This design was run with a modified .lib file in place of the original IHP SG13G2 PDK's. Gate delays, capacitances and power were changed (see the excerpt below), so these are not the results of the original IHP SG13G2. The PDK's .lef, .gds and wire RC files are unchanged.

$ cat src/rtl/rs_t1_stream_decoder.sv
`default_nettype none
// ============================================================================
// Module   : rs_t1_stream_decoder
// Function : Streaming single-symbol-error (t=1) Reed-Solomon decoder over
//            GF(2^SYMBOL_WIDTH): syndrome load, divider-free search, replay.
// Revision : 1.0 - initial release
// ============================================================================
module rs_t1_stream_decoder #(
    parameter int SYMBOL_WIDTH = 3,
    parameter int PRIM_POLY    = 11,
    parameter int N            = 7
) (
    input  logic                    clk,
    input  logic                    reset,
    input  logic                    in_valid,
    output logic                    in_ready,
    input  logic [SYMBOL_WIDTH-1:0] in_data,
    output logic                    out_valid,
    input  logic                    out_ready,
    output logic [SYMBOL_WIDTH-1:0] out_data,
    output logic                    out_last,
    output logic [1:0]              status
);

    localparam int                    CW     = (N > 1) ? $clog2(N) : 1;
    localparam logic [SYMBOL_WIDTH:0] c_POLY = (SYMBOL_WIDTH + 1)'(PRIM_POLY);
    localparam logic [CW-1:0]         c_LAST = CW'(N - 1);

    localparam logic [1:0] c_ST_LOAD   = 2'd0;
    localparam logic [1:0] c_ST_CHECK  = 2'd1;
    localparam logic [1:0] c_ST_SEARCH = 2'd2;
    localparam logic [1:0] c_ST_EMIT   = 2'd3;

    localparam logic [1:0] c_NO_ERR    = 2'd0;
    localparam logic [1:0] c_CORRECTED = 2'd1;
    localparam logic [1:0] c_UNCORR    = 2'd2;

    function automatic logic [SYMBOL_WIDTH-1:0] f_mul_alpha(input logic [SYMBOL_WIDTH-1:0] x);
        return {x[SYMBOL_WIDTH-2:0], 1'b0} ^
               (x[SYMBOL_WIDTH-1] ? c_POLY[SYMBOL_WIDTH-1:0] : '0);
    endfunction

    // The primitive polynomial has a constant term, so adding it clears bit 0
    // and makes the division by x exact.
    function automatic logic [SYMBOL_WIDTH-1:0] f_mul_alpha_inv(input logic [SYMBOL_WIDTH-1:0] x);
        logic [SYMBOL_WIDTH:0] v_tmp;
        v_tmp = {1'b0, x} ^ (x[0] ? c_POLY : '0);
        return v_tmp[SYMBOL_WIDTH:1];
    endfunction

    logic [1:0]              r_state, w_next_state;
    logic [CW-1:0]           r_cnt, r_k, r_err_pos;
    logic [SYMBOL_WIDTH-1:0] r_s1, r_s2, r_t, r_u, r_err_val;
    logic [1:0]              r_status;
    logic [SYMBOL_WIDTH-1:0] r_buf [0:N-1];

    logic [SYMBOL_WIDTH-1:0] w_s1_base, w_s2_base;
    logic [CW-1:0]           w_pos;
    logic                    w_match, w_k_last, w_cnt_last;

    assign w_s1_base  = (r_cnt == '0) ? '0 : r_s1;
    assign w_s2_base  = (r_cnt == '0) ? '0 : r_s2;
    assign w_pos      = c_LAST - r_cnt;
    assign w_match    = (r_t == r_s2);
    assign w_k_last   = (r_k == c_LAST);
    assign w_cnt_last = (r_cnt == c_LAST);

    always_ff @(posedge clk) begin
        if (reset) r_state <= c_ST_LOAD;
        else       r_state <= w_next_state;
    end

    always_comb begin
        w_next_state = r_state;
        case (r_state)
            c_ST_LOAD:   if (in_valid && w_cnt_last) w_next_state = c_ST_CHECK;
            c_ST_CHECK:  w_next_state = (r_s1 == '0 || r_s2 == '0) ? c_ST_EMIT : c_ST_SEARCH;
            c_ST_SEARCH: if (w_match || w_k_last) w_next_state = c_ST_EMIT;
            default:     if (out_ready && w_cnt_last) w_next_state = c_ST_LOAD;
        endcase
    end

    always_comb begin
        in_ready  = (r_state == c_ST_LOAD);
        out_valid = (r_state == c_ST_EMIT);
        out_last  = out_valid && w_cnt_last;
        out_data  = '0;
        if (out_valid) begin
            out_data = r_buf[r_cnt] ^
                       ((r_status == c_CORRECTED && w_pos == r_err_pos) ? r_err_val : '0);
        end
        status    = r_status;
    end

    always_ff @(posedge clk) begin
        if (r_state == c_ST_LOAD && in_valid) r_buf[r_cnt] <= in_data;
    end

    always_ff @(posedge clk) begin
        if (reset) begin
            r_cnt     <= '0;
            r_k       <= '0;
            r_err_pos <= '0;
            r_s1      <= '0;
            r_s2      <= '0;
            r_t       <= '0;
            r_u       <= '0;
            r_err_val <= '0;
            r_status  <= c_NO_ERR;
        end else begin
            case (r_state)
                c_ST_LOAD: if (in_valid) begin
                    r_s1  <= f_mul_alpha(w_s1_base) ^ in_data;
                    r_s2  <= f_mul_alpha(f_mul_alpha(w_s2_base)) ^ in_data;
                    r_cnt <= w_cnt_last ? '0 : r_cnt + CW'(1);
                end
                c_ST_CHECK: begin
                    if (r_s1 == '0 && r_s2 == '0) begin
                        r_status <= c_NO_ERR;
                    end else if (r_s1 == '0 || r_s2 == '0) begin
                        r_status <= c_UNCORR;
                    end else begin
                        r_t <= r_s1;
                        r_u <= r_s1;
                        r_k <= '0;
                    end
                end
                // T walks S1*alpha^k towards S2 while U tracks S1*alpha^-k,
                // which equals the error value exactly at the match.
                c_ST_SEARCH: begin
                    if (w_match) begin
                        r_err_pos <= r_k;
                        r_err_val <= r_u;
                        r_status  <= c_CORRECTED;
                    end else if (w_k_last) begin
                        r_status  <= c_UNCORR;
                    end else begin
                        r_t <= f_mul_alpha(r_t);
                        r_u <= f_mul_alpha_inv(r_u);
                        r_k <= r_k + CW'(1);
                    end
                end
                default: if (out_ready) r_cnt <= w_cnt_last ? '0 : r_cnt + CW'(1);
            endcase
        end
    end

endmodule
`default_nettype wire

$ cat config.mk
export PLATFORM = ihp-sg13g2
export DESIGN_NAME = rs_t1_stream_decoder
export DESIGN_NICKNAME = d
export VERILOG_FILES = /design/src/rtl/rs_t1_stream_decoder.sv
export SDC_FILE = /design/constraint.sdc
export NUM_CORES = 1
export LEC_CHECK = 0
export ABC_AREA = 0
export BUFFER_PORTS_ARGS = -buffer_cell sg13g2_buf_2
export CAP_MARGIN = 10
export CORE_ASPECT_RATIO = 0.9
export CORE_UTILIZATION = 35
export CTS_CLUSTER_DIAMETER = 40
export CTS_CLUSTER_SIZE = 8
export DETAILED_ROUTE_END_ITERATION = 10
export LIB_FILES = /design/modified/sg13g2_stdcell_typ_1p20V_25C.lib
export PLACE_DENSITY = 0.58
export SLEW_MARGIN = 25
export SYNTH_ARGS = -nofsm -noshare
export SYNTH_HDL_FRONTEND = slang
export SYNTH_SLANG_ARGS = --single-unit
$ cat constraint.sdc
create_clock -name clk -period 1.4 [get_ports clk]
set_clock_uncertainty 0.15 [all_clocks]
set_input_delay 0.28 -clock clk [delete_from_list [all_inputs] [get_ports clk]]
set_output_delay 0.28 -clock clk [all_outputs]
set_load 0.01 [all_outputs]
$ cat ihp-sg13g2_excerpts/config.mk
# From ihp-sg13g2/config.mk (excerpt)
# The design's config.mk overrides what is set with ?=.
export DONT_USE_CELLS += \
sg13g2_lgcp_1 \
sg13g2_sighold \
sg13g2_slgcp_1 \
sg13g2_dfrbp_2
export CORE_MARGIN ?= 17.5
export PLACE_DENSITY ?= 0.65
export MIN_ROUTING_LAYER    ?= Metal2
export MAX_ROUTING_LAYER    ?= Metal5
$ cat ihp-sg13g2_excerpts/tech.lef
# From ihp-sg13g2/lef/sg13g2_tech.lef (excerpt)
LAYER Metal2
  TYPE ROUTING ;
  DIRECTION VERTICAL ;
  PITCH 0.48 ;
  WIDTH 0.20 ;
END Metal2
LAYER Metal3
  TYPE ROUTING ;
  DIRECTION HORIZONTAL ;
  PITCH 0.42 ;
  WIDTH 0.20 ;
END Metal3
LAYER Metal4
  TYPE ROUTING ;
  DIRECTION VERTICAL ;
  PITCH 0.48 ;
  WIDTH 0.20 ;
END Metal4
LAYER Metal5
  TYPE ROUTING ;
  DIRECTION HORIZONTAL ;
  PITCH 0.42 ;
  WIDTH 0.20 ;
END Metal5
# From ihp-sg13g2/lef/sg13g2_stdcell.lef (excerpt)
SITE CoreSite
  CLASS CORE ;
  SIZE 0.48 BY 3.78 ;
END CoreSite
$ cat ihp-sg13g2_excerpts/setRC.tcl
# From ihp-sg13g2/setRC.tcl (excerpt)
# Resistance in kohm and capacitance in pF, per um of wire. Final timing uses extracted values instead.
set_layer_rc -layer Metal2 -resistance 2.53519E-03 -capacitance 1.69121E-04
set_layer_rc -layer Metal3 -resistance 1.54329E-03 -capacitance 1.82832E-04
set_layer_rc -layer Metal4 -resistance 6.31424E-04 -capacitance 1.66454E-04
set_layer_rc -layer Metal5 -resistance 6.84051E-04 -capacitance 8.57431E-05
set_wire_rc -signal -resistance 2.07259E-03 -capacitance 1.73072E-04
set_wire_rc -clock -resistance 2.48603E-03 -capacitance 1.44812E-04
$ cat ihp-sg13g2_excerpts/modified/cells.lib
/* modified .lib (not the original values) */
/* Excerpt of the modified library that the flow read. It holds, for a selection of cell families,
   the type with the most instances after synthesis (run 1). Some cells of the worst setup path
   after synthesis (run 1) are included. Some of that path's arcs have their delay table, with only
   the index points near the path's slews and loads. Where several tables fit an arc's edges, the
   slowest sets its delay; tables that set no delay on this path are left out. Further tables are
   examples, with their first few index points only. Everything else is left out. */
/* /design/modified/sg13g2_stdcell_typ_1p20V_25C.lib (modified) */
library (sg13g2_stdcell_typ_1p20V_25C) {
  delay_model : table_lookup;
  capacitive_load_unit (1,pf);
  leakage_power_unit : "1pW";
  time_unit : "1ns";
  voltage_unit : "1V";
  nom_voltage : 1.2;
  power_lut_template (POWER_7x7ds1) {
    variable_1 : input_transition_time;
    variable_2 : total_output_net_capacitance;
  }
  lu_table_template (TIMING_DELAY_7x7ds1) {
    variable_1 : input_net_transition;
    variable_2 : total_output_net_capacitance;
  }
  power_lut_template (passive_POWER_7x1ds1) {
    variable_1 : input_transition_time;
  }
  cell (sg13g2_a21oi_1) {
    area : 9.072;
    cell_leakage_power : 162.557;
    pin (Y) {
      direction : "output";
      function : "!((A1*A2)+B1)";
      timing () {
        related_pin : "A2";
        timing_sense : negative_unate;
        timing_type : combinational;
        cell_rise (TIMING_DELAY_7x7ds1) {
          index_1 ("0.0186, 0.0966");
          index_2 ("0.001, 0.0234, 0.039");
          values ( \
            "0.0532971, 0.180857, 0.268494", \
            "0.0806308, 0.213048, 0.300821" \
          );
        }
      }
    }
    pin (A1) {
      direction : "input";
      capacitance : 0.0044606;
    }
    pin (A2) {
      direction : "input";
      capacitance : 0.00451325;
    }
    pin (B1) {
      direction : "input";
      capacitance : 0.00425987;
    }
  }
  cell (sg13g2_and3_1) {
    area : 12.7008;
    cell_leakage_power : 307.99;
    pin (X) {
      direction : "output";
      function : "(A*B*C)";
      timing () {
        related_pin : "A";
        timing_sense : positive_unate;
        timing_type : combinational;
        cell_rise (TIMING_DELAY_7x7ds1) {
          index_1 ("0.0186, 0.0966");
          index_2 ("0.001, 0.0234, 0.039");
          values ( \
            "0.0755163, 0.139027, 0.175956", \
            "0.102228, 0.166167, 0.203338" \
          );
        }
      }
    }
    pin (A) {
      direction : "input";
      capacitance : 0.00324572;
    }
    pin (B) {
      direction : "input";
      capacitance : 0.00321844;
    }
    pin (C) {
      direction : "input";
      capacitance : 0.00322877;
    }
  }
  cell (sg13g2_buf_1) {
    area : 7.2576;
    cell_leakage_power : 133.484;
    pin (X) {
      direction : "output";
      function : "A";
      timing () {
        related_pin : "A";
        timing_sense : positive_unate;
        timing_type : combinational;
        cell_rise (TIMING_DELAY_7x7ds1) {
          index_1 ("0.0186, 0.0966");
          index_2 ("0.039, 0.0648");
          values ( \
            "0.143002, 0.207737", \
            "0.173588, 0.238221" \
          );
        }
      }
    }
    pin (A) {
      direction : "input";
      capacitance : 0.002535;
    }
  }
  cell (sg13g2_dfrbpq_1) {
    area : 48.9888;
    cell_leakage_power : 1118.03;
    pin (Q) {
      direction : "output";
      function : "IQ";
      timing () {
        related_pin : "CLK";
        timing_sense : non_unate;
        timing_type : rising_edge;
        cell_rise (TIMING_DELAY_7x7ds1) {
          index_1 ("0.0186, 0.0966");
          index_2 ("0.001, 0.0234");
          values ( \
            "0.101603, 0.144011", \
            "0.126024, 0.168806" \
          );
        }
      }
    }
    pin (CLK) {
      direction : "input";
      capacitance : 0.00365598;
      internal_power () {
        rise_power (passive_POWER_7x1ds1) {
          index_1 ("0.0186, 0.0966, 0.174");
          values ( \
            "0.00673855, 0.0065029, 0.00651901" \
          );
        }
      }
    }
    pin (D) {
      direction : "input";
      capacitance : 0.0018739;
    }
    pin (RESET_B) {
      direction : "input";
      capacitance : 0.00671439;
    }
    ff (IQ,IQN) {
      clear : "RESET_B'";
      clocked_on : "CLK";
      next_state : "D";
    }
  }
  cell (sg13g2_inv_1) {
    area : 5.4432;
    cell_leakage_power : 83.7943;
    pin (Y) {
      direction : "output";
      function : "!(A)";
      timing () {
        related_pin : "A";
        timing_sense : negative_unate;
        timing_type : combinational;
        cell_rise (TIMING_DELAY_7x7ds1) {
          index_1 ("0.0186, 0.0966, 0.174");
          index_2 ("0.001, 0.0234, 0.039");
          values ( \
            "0.0193308, 0.0798031, 0.120449", \
            "0.0374434, 0.119736, 0.162001", \
            "0.0464917, 0.151368, 0.198563" \
          );
        }
      }
    }
    pin (A) {
      direction : "input";
      capacitance : 0.00349829;
    }
  }
  cell (sg13g2_mux2_1) {
    area : 18.144;
    cell_leakage_power : 280.826;
    pin (X) {
      direction : "output";
      function : "(!S*A0)+(S*A1)";
      timing () {
        related_pin : "A0";
        timing_sense : positive_unate;
        timing_type : combinational;
        cell_fall (TIMING_DELAY_7x7ds1) {
          index_1 ("0.0186, 0.0966");
          index_2 ("0.001, 0.0234");
          values ( \
            "0.0670579, 0.118415", \
            "0.0888603, 0.14097" \
          );
        }
      }
      timing () {
        related_pin : "S";
        timing_sense : negative_unate;
        timing_type : combinational;
        when : "(A0 * !A1)";
        cell_rise (TIMING_DELAY_7x7ds1) {
          index_1 ("0.0966, 0.174");
          index_2 ("0.001, 0.0234, 0.039");
          values ( \
            "0.102715, 0.150564, 0.180715", \
            "0.117005, 0.164836, 0.194933" \
          );
        }
      }
      internal_power () {
        related_pin : "S";
        rise_power (POWER_7x7ds1) {
          index_1 ("0.0186, 0.0966");
          index_2 ("0.001, 0.0234, 0.039");
          values ( \
            "0.00671681, 0.00699845, 0.0070188", \
            "0.00664922, 0.00691658, 0.0069598" \
          );
        }
      }
    }
    pin (A0) {
      direction : "input";
      capacitance : 0.00380935;
    }
    pin (A1) {
      direction : "input";
      capacitance : 0.00395192;
    }
    pin (S) {
      direction : "input";
      capacitance : 0.00691892;
    }
  }
  cell (sg13g2_nand2_1) {
    area : 7.2576;
    cell_leakage_power : 87.7452;
    pin (Y) {
      direction : "output";
      function : "!(A*B)";
      timing () {
        related_pin : "B";
        timing_sense : negative_unate;
        timing_type : combinational;
        cell_fall (TIMING_DELAY_7x7ds1) {
          index_1 ("0.0966, 0.174, 0.3294");
          index_2 ("0.001, 0.0234");
          values ( \
            "0.0650669, 0.179915", \
            "0.0806286, 0.214031", \
            "0.100643, 0.269869" \
          );
        }
      }
      internal_power () {
        related_pin : "B";
        rise_power (POWER_7x7ds1) {
          index_1 ("0.0186, 0.0966");
          index_2 ("0.001, 0.0234");
          values ( \
            "0.00184142, 0.0019807", \
            "0.00169741, 0.0018522" \
          );
        }
      }
    }
    pin (A) {
      direction : "input";
      capacitance : 0.00346312;
    }
    pin (B) {
      direction : "input";
      capacitance : 0.00357374;
    }
  }
  cell (sg13g2_nor2_1) {
    area : 7.2576;
    cell_leakage_power : 126.044;
    pin (Y) {
      direction : "output";
      function : "!(A+B)";
      timing () {
        related_pin : "A";
        timing_sense : negative_unate;
        timing_type : combinational;
        cell_rise (TIMING_DELAY_7x7ds1) {
          index_1 ("0.0186, 0.0966");
          index_2 ("0.001, 0.0234, 0.039");
          values ( \
            "0.0268467, 0.110667, 0.168125", \
            "0.0419908, 0.130586, 0.188237" \
          );
        }
      }
    }
    pin (A) {
      direction : "input";
      capacitance : 0.00386166;
    }
    pin (B) {
      direction : "input";
      capacitance : 0.00370721;
    }
  }
  cell (sg13g2_o21ai_1) {
    area : 9.072;
    cell_leakage_power : 258.346;
    pin (Y) {
      direction : "output";
      function : "!((A1+A2)*B1)";
      timing () {
        related_pin : "A1";
        timing_sense : negative_unate;
        timing_type : combinational;
        cell_rise (TIMING_DELAY_7x7ds1) {
          index_1 ("0.0186, 0.0966, 0.174");
          index_2 ("0.001, 0.0234, 0.039");
          values ( \
            "0.0728572, 0.243753, 0.360773", \
            "0.10393, 0.279075, 0.396402", \
            "0.124134, 0.309304, 0.427061" \
          );
        }
      }
    }
    pin (A1) {
      direction : "input";
      capacitance : 0.00451788;
    }
    pin (A2) {
      direction : "input";
      capacitance : 0.0044764;
    }
    pin (B1) {
      direction : "input";
      capacitance : 0.0043009;
    }
  }
  cell (sg13g2_or3_1) {
    area : 12.7008;
    cell_leakage_power : 252.381;
    pin (X) {
      direction : "output";
      function : "(A+B+C)";
      timing () {
        related_pin : "A";
        timing_sense : positive_unate;
        timing_type : combinational;
        cell_rise (TIMING_DELAY_7x7ds1) {
          index_1 ("0.0186, 0.0966, 0.174");
          index_2 ("0.001, 0.0234, 0.039");
          values ( \
            "0.075531, 0.15467, 0.205811", \
            "0.123367, 0.202968, 0.254062", \
            "0.15589, 0.236768, 0.287818" \
          );
        }
      }
    }
    pin (A) {
      direction : "input";
      capacitance : 0.00376163;
    }
    pin (B) {
      direction : "input";
      capacitance : 0.00366506;
    }
    pin (C) {
      direction : "input";
      capacitance : 0.00348447;
    }
  }
  cell (sg13g2_tiehi) {
    area : 7.2576;
    cell_leakage_power : 83.6152;
    pin (L_HI) {
      direction : "output";
      function : "1";
    }
  }
  cell (sg13g2_xor2_1) {
    area : 14.5152;
    cell_leakage_power : 210.691;
    pin (X) {
      direction : "output";
      function : "(A^B)";
      timing () {
        related_pin : "A";
        timing_sense : non_unate;
        timing_type : combinational;
        cell_rise (TIMING_DELAY_7x7ds1) {
          index_1 ("0.0186, 0.0966, 0.174");
          index_2 ("0.001, 0.0234, 0.039");
          values ( \
            "0.0369975, 0.12012, 0.177051", \
            "0.0550239, 0.140973, 0.198089", \
            "0.0660555, 0.158527, 0.216121" \
          );
        }
      }
    }
    pin (A) {
      direction : "input";
      capacitance : 0.00792847;
    }
    pin (B) {
      direction : "input";
      capacitance : 0.00708714;
    }
  }
}
(results with the modified .lib)
== After elaboration in Yosys (flattened, before gate mapping) ==
Memories as Yosys holds them, arrays and structs flattened. A register that Yosys moved wholly into a read port is not among the register bits.
Cells that the tools add are included.

* $add $sub $neg: 3
* Multiply operators: 0
* Div/mod/pow operators: 0
* Magnitude comparators: 0
* Equal/unequal tests: 17
* Shifts and indexed selects: 0
* Multiplexer cells: 40
* Bitwise operators: 9
* Reduce and logical (&&, ||, !) cells: 22

{| class="wikitable"
|+ Operators by type and width
! kind !! number
|-
| two-way mux 3 bit || 19
|-
| one-hot mux 3 bit (2 select lines) || 4
|-
| two-way mux 2 bit || 11
|-
| inequality test 2 bit, second input constant || 6
|-
| bitwise XOR 3 x 2 -> 3 bit || 4
|-
| logical NOT 3 bit || 3
|-
| AND reduction 3 bit || 3
|-
| bitwise XOR 3 bit || 3
|-
| adder 3 x 1 -> 3 bit, second input constant || 2
|-
| equality test 3 bit || 2
|-
| equality test 3 bit, second input constant || 2
|-
| logical AND 1 bit || 6
|-
| inequality test 3 bit, second input constant || 2
|-
| one-hot mux 2 bit (3 select lines) || 1
|-
| AND reduction 5 bit || 1
|-
| equality test 2 x 1 -> 1 bit, second input constant || 2
|-
| equality test 2 bit, second input constant || 2
|-
| two-way mux 4 bit || 1
|-
| one-hot mux 2 bit (2 select lines) || 1
|-
| AND reduction 2 bit || 2
|-
| nonzero test 2 bit || 2
|-
| nonzero test 4 bit || 1
|-
| bitwise XOR 3 x 4 -> 4 bit || 1
|-
| two-way mux 1 bit || 3
|-
| other kinds (6) || 7
|}

* Register bits: 28
* Bits in latches: 0
* RAM bits: 21
* Memory bits (read-only): 0
* Logic and storage cells: 102
* Memories kept: 1

{| class="wikitable"
|+ Memory list
! name !! words !! width !! read ports !! clocked after Yosys merged registers in !! write ports !! line !! source
|-
| r_buf || 7 || 3 || 1 || 1 || 1 || 55 || <nowiki>logic [SYMBOL_WIDTH-1:0] r_buf [0:N-1];</nowiki>
|}

== Depth between registers and ports, before layout ==
Gate-level depths: netlist (run 1).

* Depth after elaboration: 7
* Depth in mapped cells: 8

== Worst setup path before layout (run 1) ==
No wires, ideal clock.

* Path kind: flip-flop to output port
* Start: register r_cnt[0]
* End: output out_data[0]
* Arrival: 0.826 ns
* Setup slack: 0.144 ns
* Stages on the path, launching flop included: 7
* Path buffers: 1
* Path through: dfrbpq_1 > buf_1 > nand2_1 > mux2_1 > a21oi_1 > nand3_1 > mux2_1

* Longest elaborated chain between the ends: 6

{| class="wikitable"
|+ Ends and longest elaborated chain
! element !! line !! source
|-
| start, declared || 52 || <nowiki>logic [CW-1:0] r_cnt, r_k, r_err_pos;</nowiki>
|-
| start signal, assigned || 115 || <nowiki>r_cnt <= w_cnt_last ? '0 : r_cnt + CW'(1);</nowiki>
|-
| start signal, assigned || 143 || <nowiki>default: if (out_ready) r_cnt <= w_cnt_last ? '0 : r_cnt + CW'(1);</nowiki>
|-
| subtractor 3 bit || 63 || <nowiki>assign w_pos = c_LAST - r_cnt;</nowiki>
|-
| equality test 3 bit || 90 || <nowiki>((r_status == c_CORRECTED && w_pos == r_err_pos) ? r_err_val : '0);</nowiki>
|-
| logical AND 1 bit || 90 ||
|-
| two-way mux 3 bit || 90 ||
|-
| bitwise XOR 3 bit || 89 || <nowiki>out_data = r_buf[r_cnt] ^</nowiki>
|-
| two-way mux 3 bit || 88 || <nowiki>if (out_valid) begin</nowiki>
|-
| end, declared || 20 || <nowiki>output logic [SYMBOL_WIDTH-1:0] out_data,</nowiki>
|}

Every way passes these cells.

== Final worst setup path (run 1) ==
Same ends and word-level chain as after synthesis.

== Cells and area after synthesis (run 1), for the excerpt's cell types ==
{| class="wikitable"
|+ Instances and area
! cell type !! number !! total area (sq um)
|-
| dfrbpq_1 || 52 || 2547.4
|-
| nand2_1 || 40 || 290.3
|-
| mux2_1 || 38 || 689.5
|-
| a21oi_1 || 30 || 272.2
|-
| nor2_1 || 21 || 152.4
|-
| buf_1 || 9 || 65.3
|-
| inv_1 || 9 || 49.0
|-
| o21ai_1 || 8 || 72.6
|-
| xor2_1 || 7 || 101.6
|-
| and3_1 || 4 || 50.8
|-
| or3_1 || 3 || 38.1
|-
| tiehi || 1 || 7.3
|-
| other types (24) || 80 || 941.5
|-
| total || 302 || 5277.9
|}

== Worst setup path after synthesis (run 1), arc by arc ==
No wires, ideal clock.

* Path kind: flip-flop to output port
* Clock arrival at the launching flip-flop: 0.0000 ns

{| class="wikitable"
|+ Arc by arc
! cell type !! timing arc !! transitions !! slew at the input (ns) !! fanout !! load capacitance (pF) !! arc delay (ns)
|-
| dfrbpq_1 || CLK to Q || rise to rise || 0.0000 || 4 || 0.0125 || 0.1175
|-
| buf_1 || A to X || rise to rise || 0.0398 || 10 || 0.0417 || 0.1581
|-
| nand2_1 || B to Y || rise to fall || 0.1597 || 1 || 0.0038 || 0.0937
|-
| mux2_1 || A0 to X || fall to fall || 0.0551 || 1 || 0.0044 || 0.0852
|-
| a21oi_1 || A2 to Y || fall to rise || 0.0275 || 3 || 0.0112 || 0.1148
|-
| nand3_1 || B to Y || rise to fall || 0.1186 || 1 || 0.0069 || 0.1339
|-
| mux2_1 || S to X || fall to rise || 0.0984 || 1 || 0.0100 || 0.1223
|}

* Arrival: 0.8255 ns
* Data required time: 0.9700 ns
* Setup slack: 0.1445 ns

(results with the modified .lib)
==> summary.md, run 1 <==
| Metric | Value |
|---|---|
| Final worst path period share | 99.38% |
| Row Count | 30 |
| Dominant cell type by area after synthesis | dfrbpq_1 |
| Metal4 wire length | 31 um |
| DRT Metal2 WL | approximately 4400 um |
| Worst path arrival time | approximately 0.96 ns |
| TritonCTS clock tree | done |
| Hold crit path type | in2reg |
| DRC errors left | 0 |
| GRT Overall Usage | 4.804% |
| First-pass GRT wire length | 13,800 um |
| Routed length per placed instance | 22.09 um |
| Critical R2R Launch | r_cnt[0] |
| Status | completed |
| DRT Wirelength | 8614 um |
| Synth cell types | 36 |
| Synth top area share | 48.27% |
| Synth Area per Inst | 17.48 um^2 |
| Largest net degree at the start of global routing | 9 |
| Via density | between 5 and 6 |
| Sequential share of the synthesized area | 48.27% |
| Max cap viols | 0 |
| DR WL Metal3 | 4149 um |
| DR vias | 2,160 |
| Final Critical Period | 1.391 ns |
| Worst slew pin tran | 0.3126 ns |
| Leakage | 822.1 nW |
| Share of cells above drive strength 1 | 9.487% |
| Mux share of post-synthesis cell area | 13.06% |
| Port bufs | 14 |
| Fin. Hold Viols | 0 |
| Peak supply drop | 3.630 mV |
| Chip width | 164.4 um |
| Synthesized flop and latch total | 52 |
| Worst setup EP type | output pin |
| # diodes | 0 |
| Post-DP HPWL | 6633 um |
| CTS root buffer | buf_4 |
| Setup Viol. Count Final | 0 |
| Largest family of logic cells by synthesized area | simple AND/OR/NAND/NOR gates |
| Skew-Pair Late Insertion Delay | around 0.22 ns |
| Largest cells by area after synthesis | dfrbpq_1, mux2_1, nand2_1, a21oi_1, nor2_1 |
| Finished Layout Cells | 390 |
| Gp weighted congestion | 0.4591 |
| HP Start | reset |
| Hold_ws | around 0.063 ns |
| GR Overflow Total | 0 |
| Post-synthesis cell area | between 5000 and 6000 um^2 |
| Number of global-route vias before repair | 2,297 |
| Final Power | 2.381 mW |
| Max Clk Rate | slightly above 0.7 GHz |
| Place WS | 0.1309 ns |
| Simple-Gate Fraction of Synth Area | between 20% and 30% |
| Clock slew at reported path FFs | 0.05 ns |
| Instance area after placement | 5714 um^2 |
| Core area | 14,640 um^2 |
| Post-route ant nets | 0 |
| Post-layout nets | 395 |
| Max-slew headroom | 87.53% |
| Antenna violations before repair | 0 |
| Full die area | 24,910 um^2 |
| Post-synthesis instance total | 302 |
| Yosys synthesis warning count | 1 |
| Max Root-Sink Buffers | 2 |
| I/O pin total | 15 |
| Power density cells | 401.3 nW/um^2 |
| Die Height | 151.5 um |
| CTS buffer count | 9 |
| Worst path required time | 0.97 ns |
| Worst setup SP type | flip-flop |
| Initial Util | 36.05% |
| H-tree depth | 3 |
| Final Max Tran Viols | 0 |
| DR pass1 iterations | 4 |
| Critical Path Source | r_cnt[0] |
| Fin area | approximately 6000 um^2 |
| RSZ-0062 raised after global routing | true |
| Crit path kind | reg2out |
| Tapcell Cnt | 0 |
| Clock sink count | 52 |
| Starting DRC count in detailed routing | 89 |
| Max FO, Critical Path | 5 |
| Final worst slack | 0.008708 ns |
| Post-placement cell count | 370 |
| Area Overhead vs Synth | 12.41% |
| Post-synthesis xor/xnor area fraction | under 10% |
| Compound-Gate Fraction of Synth Area | 9.588% |
| Max-fanout violation count | 0 |
==> path summary, 6_finish.rpt <==
check	slack, ns	cells after the start	endpoint
max	0.009	6	out_data[0]
min	0.06	2	r_k[2]
max reg2reg	0.10	8	r_s2[2]
min reg2reg	0.06	1	r_buf[2][1]
==> state kept, by name (all words and copies together), names as in the netlist, named ones only <==
signal,count
r_s2,3
r_err_pos,3
r_err_val,3
r_buf,21
status,2
r_s1,3
r_state,2
r_cnt,3
r_t,3
r_u,3
r_k,3
==> power by group <==
group | internal (mW) | switching, mW
sequential | 1.34 | 0.0806
clock | 0.227 | 0.386
combinational | 0.146 | 0.195
==> worst max-delay path, stage by stage (launching register included) <==
cell	delay (ns)
dfrbpq_2	0.14
or2_1	0.13
mux2_1	0.09
a21oi_2	0.08
nand3_1	0.12
mux2_1	0.11
buf_2	0.07
==> cell usage after synthesis (all sizes together) <==
| cell | n |
|---|---|
| a21o | 5 |
| a21oi | 31 |
| a221oi | 2 |
| a22oi | 5 |
| and2 | 4 |
| and3 | 4 |
| and4 | 2 |
| buf | 17 |
| dfrbpq | 52 |
| inv | 9 |
| mux2 | 38 |
| nand2 | 41 |
| nand2b | 6 |
| nand3 | 11 |
| nand3b | 5 |
| nand4 | 2 |
| nor2 | 21 |
| nor2b | 5 |
| nor3 | 8 |
| nor4 | 4 |
| o21ai | 8 |
| or2 | 4 |
| or3 | 3 |
| or4 | 2 |
| tiehi | 1 |
| xnor2 | 5 |
| xor2 | 7 |
==> per-stage QoR <==
step / setup TNS (ns) / util, %
6_report: 0 / 40.52
5_1_grt: -0.1977 / 40.52
4_1_cts: -0.001827 / 40.36
3_5_place_dp: 0 / 39.02
3_3_place_gp: 0 / 39.02
2_1_floorplan: 0 / -
==> area by class of cell <==
cell class,instances,area [um^2]
Clock inverter,4,21.77
Tie cell,52,377.4
Fill cell,930,8709
Timing Repair Buffer,41,324.8
Clock buffer,9,130.6
Inverter,9,48.99
Multi-Input combinational cell,223,2473
Sequential cell,52,2556
==> cell usage in the layout (no fill, tap or decap), drive strengths merged, types with 3 or more instances in the layout <==
| master | instances |
|---|---|
| tiehi | 52 |
| dfrbpq | 52 |
| buf | 50 |
| nand2 | 41 |
| mux2 | 38 |
| a21oi | 31 |
| nor2 | 21 |
| inv | 13 |
| nand3 | 11 |
| nor3 | 8 |
| o21ai | 8 |
| xor2 | 7 |
| nand2b | 6 |
| a22oi | 5 |
| nand3b | 5 |
| a21o | 5 |
| xnor2 | 5 |
| nor2b | 5 |
| and3 | 4 |
| and2 | 4 |
| nor4 | 4 |
| or2 | 4 |
| or3 | 3 |
==> metal layers <==
metal / GRT usage [%] / vias up / part of all wire [%]
Metal5: 0 / - / 0
Metal4: 0 / 0 / 0.36
Metal3: 8.654 / 10 / 48
Metal2: 10.68 / 945 / 51
Metal1: - / 1205 / -
==> cell families (layout without fill, tap and decap cells) <==
logic type,after synthesis,after routing
other,1,52
buffers and inverters,26,63
muxes,38,38
DFF,52,52
AOI/OAI and AO/OA,51,51
xor gates and xnor gates,12,12
and+or+nand+nor,122,122
==> what timing repair did <==
action / CTS / global route
setup buffers: 4 / 3
pin swaps: 6 / 1
hold buffers: 0 / 0
endpoints found under the setup margin: 3 / 4
resized for setup: 6 / 0
Note: power is estimated with default switching activity, not from simulation.
==> inputs of run 2 (changes only) <==
--- a/config.mk
+++ b/config.mk
@@ -6,10 +6,11 @@
 export NUM_CORES = 1
 export LEC_CHECK = 0
 export ABC_AREA = 0
-export BUFFER_PORTS_ARGS = -buffer_cell sg13g2_buf_2
+export BUFFER_PORTS_ARGS = -buffer_cell sg13g2_buf_1
 export CAP_MARGIN = 10
 export CORE_ASPECT_RATIO = 0.9
 export CORE_UTILIZATION = 35
+export CTS_BUF_LIST = sg13g2_buf_8
 export CTS_CLUSTER_DIAMETER = 40
 export CTS_CLUSTER_SIZE = 8
 export DETAILED_ROUTE_END_ITERATION = 10
(results with the modified .lib)
==> summary.md, run 2 (same netlist as run 1, synthesis figures left out) <==
| Metric | Value |
|---|---|
| Area Overhead vs Synth | 13.41% |
| Fin area | 5986 um^2 (+0.89%) |
| Starting DRC count in detailed routing | 101 (+13%) |
| GRT Overall Usage | 4.990% (+0.19 points) |
| Max-slew headroom | 87.38% (-0.15 points) |
| Post-route ant nets | 0 (unchanged) |
| Row Count | 30 (unchanged) |
| Chip width | 164.4 um (unchanged) |
| Worst slew pin tran | 0.3165 ns (+0.003884 ns) |
| DR vias | 2,222 (+2.9%) |
| Place WS | 0.1040 ns (-0.02694 ns) |
| Crit path kind | reg2out |
| Fillcell total | 924 (-0.65%) |
| Worst setup SP type | flip-flop |
| Worst setup EP type | output pin |
| Most frequent cells in the layout | tiehi, dfrbpq_1, nand2_1, mux2_1, buf_1 |
| # diodes | 0 (unchanged) |
| Max FO, Critical Path | 5 (unchanged) |
| Fin. Hold Viols | 0 (unchanged) |
| Hold crit path type | reg2reg |
| I/O pin total | 15 (unchanged) |
| Cts hold-fix bufs | 0 (unchanged) |
| First-pass GRT wire length | 14,310 um (+3.7%) |
| Post-placement cell count | 375 (+1.4%) |
| Worst path arrival time | 0.93 ns (-0.03 ns) |
| Die Height | 151.5 um (unchanged) |
| Largest net degree at the start of global routing | 9 (unchanged) |
| Clock sink count | 52 (unchanged) |
| Post-DP HPWL | 6696 um (+0.95%) |
| Leakage | 821.3 nW (-0.10%) |
| Max Root-Sink Buffers | 2 (unchanged) |
| CTS root buffer | buf_8 |
| CTS buffer count | 9 (unchanged) |
| CP max stage delay | 0.14 ns (about the same) |
| GR Overflow Total | 0 (unchanged) |
| Register-to-register setup slack | 0.16 ns (+0.06 ns) |
| Worst path required time | 0.97 ns (about the same) |
| Tapcell Cnt | 0 (unchanged) |
| Most common cell after layout, fill and taps aside | tiehi |
| Full die area | 24,910 um^2 (unchanged) |
| Port bufs | 14 (unchanged) |
| DRT Wirelength | 8659 um (+0.52%) |
| Max cap viols | 0 (unchanged) |
| Final worst slack | 0.04480 ns (+0.03609 ns) |
| Finished Layout Cells | 389 (-0.26%) |
| Final Power | 2.668 mW (+12%) |
| Final Max Tran Viols | 0 (unchanged) |
| Share of cells above drive strength 1 | 6.427% (-3.1 points) |
| Post-layout nets | 394 (-0.25%) |
| TritonCTS clock tree | done |
| Hold_ws | 0.06009 ns (-0.002507 ns) |
| Routed length per placed instance | 22.26 um (+0.78%) |
| Biggest register | r_buf |
| Crit-path most repeated cell | mux2_1 |
| R2r worst-path depth | 6 (-2) |
| Max Clk Rate | 0.7379 GHz (+2.7%) |
| Final worst path period share | 96.80% (-2.6 points) |
| Worst Hold Depth | 1 (-1) |
| Gp weighted congestion | 0.4585 (-0.13%) |
| Antenna violations before repair | 0 (unchanged) |
| Status | completed |
| Max reg flops | 21 (unchanged) |
| Power density cells | 445.8 nW/um^2 (+11%) |
| Crit path cell chain | xor2_1 > mux2_1 > a21oi_2 > nand3_1 > mux2_1 > buf_2 |
| Setup Viol. Count Final | 0 (unchanged) |
| DRC errors left | 0 (unchanged) |
| Clock slew at reported path FFs | 0.03 ns (-0.02 ns) |
| Slowest cell on crit path | dfrbpq_2 |
| DR pass1 iterations | 4 (unchanged) |
| Number of global-route vias before repair | 2,397 (+4.4%) |
| Core area | 14,640 um^2 (unchanged) |
| H-tree depth | 3 (unchanged) |
| Via density | 5.712 (+3.1%) |
| RSZ-0062 raised after global routing | true |
| Max-fanout violation count | 0 (unchanged) |
| Initial Util | 36.05% (unchanged) |
| Final Critical Period | 1.355 ns (-0.03609 ns) |
| Skew-Pair Late Insertion Delay | 0.16 ns (-0.06 ns) |
| Peak supply drop | 5.960 mV (+64%) |
| Instance area after placement | 5724 um^2 (+0.19%) |
[run 2: layer usage]
| metal | wire [um] | track usage (%) | vias up |
|---|---|---|---|
| Metal2 | 4273 | 10.98 | 1006 |
| Metal3 | 4344 | 9.066 | 12 |
| Metal5 | 0 | 0 | - |
| Metal1 | - | - | 1204 |
| Metal4 | 41 | 0.01766 | 0 |
[run 2: area by class of cell]
cell class,instances,area [um^2],area share (%)
tie,52,377.4,6.305
timing repair buffer,40,297.6,4.971
clock inverter,4,21.77,0.3637
inverter,9,48.99,0.8184
clock buffer,9,212.3,3.547
multi-input combinational,223,2473,41.32
sequential,52,2555,42.68
[run 2: critical path: cells and delay by family (launching register included)]
| family | cells | cell delay, ns |
|---|---|---|
| and+or+nand+nor | 1 | 0.13 |
| AOI/OAI and AO/OA | 1 | 0.08 |
| xor gates and xnor gates | 1 | 0.10 |
| buffers and inverters | 1 | 0.07 |
| muxes | 2 | 0.24 |
| DFF | 1 | 0.14 |
[run 2: power breakdown]
part	internal [mW]	total [mW]	switching, mW
clock	0.445	0.887	0.442
sequential	1.35	1.44	0.0854
combinational	0.145	0.345	0.200
[run 2: final timing paths]
kind	start	to
worst max-delay path	r_cnt[2]	out_data[2]
worst min register to register	r_buf[6][0]	r_buf[6][0]
worst max register to register	r_s2[1]	r_t[2]
worst min-delay path	r_buf[6][0]	r_buf[6][0]
[run 2: repair_timing]
action,CTS,global route
setup buffers,0,1
resized for setup,5,4
cloned,0,0
pin swaps,3,4
setup endpoints to repair,3,3
endpoints found under the hold margin,0,0
[run 2: per-stage QoR]
step	setup TNS, ns	utilization, %
finish	0	40.88
global route	-0.06208	40.88
detailed placement	0	39.10
floorplan	0	-
global placement	0	39.10
CTS	0	40.78
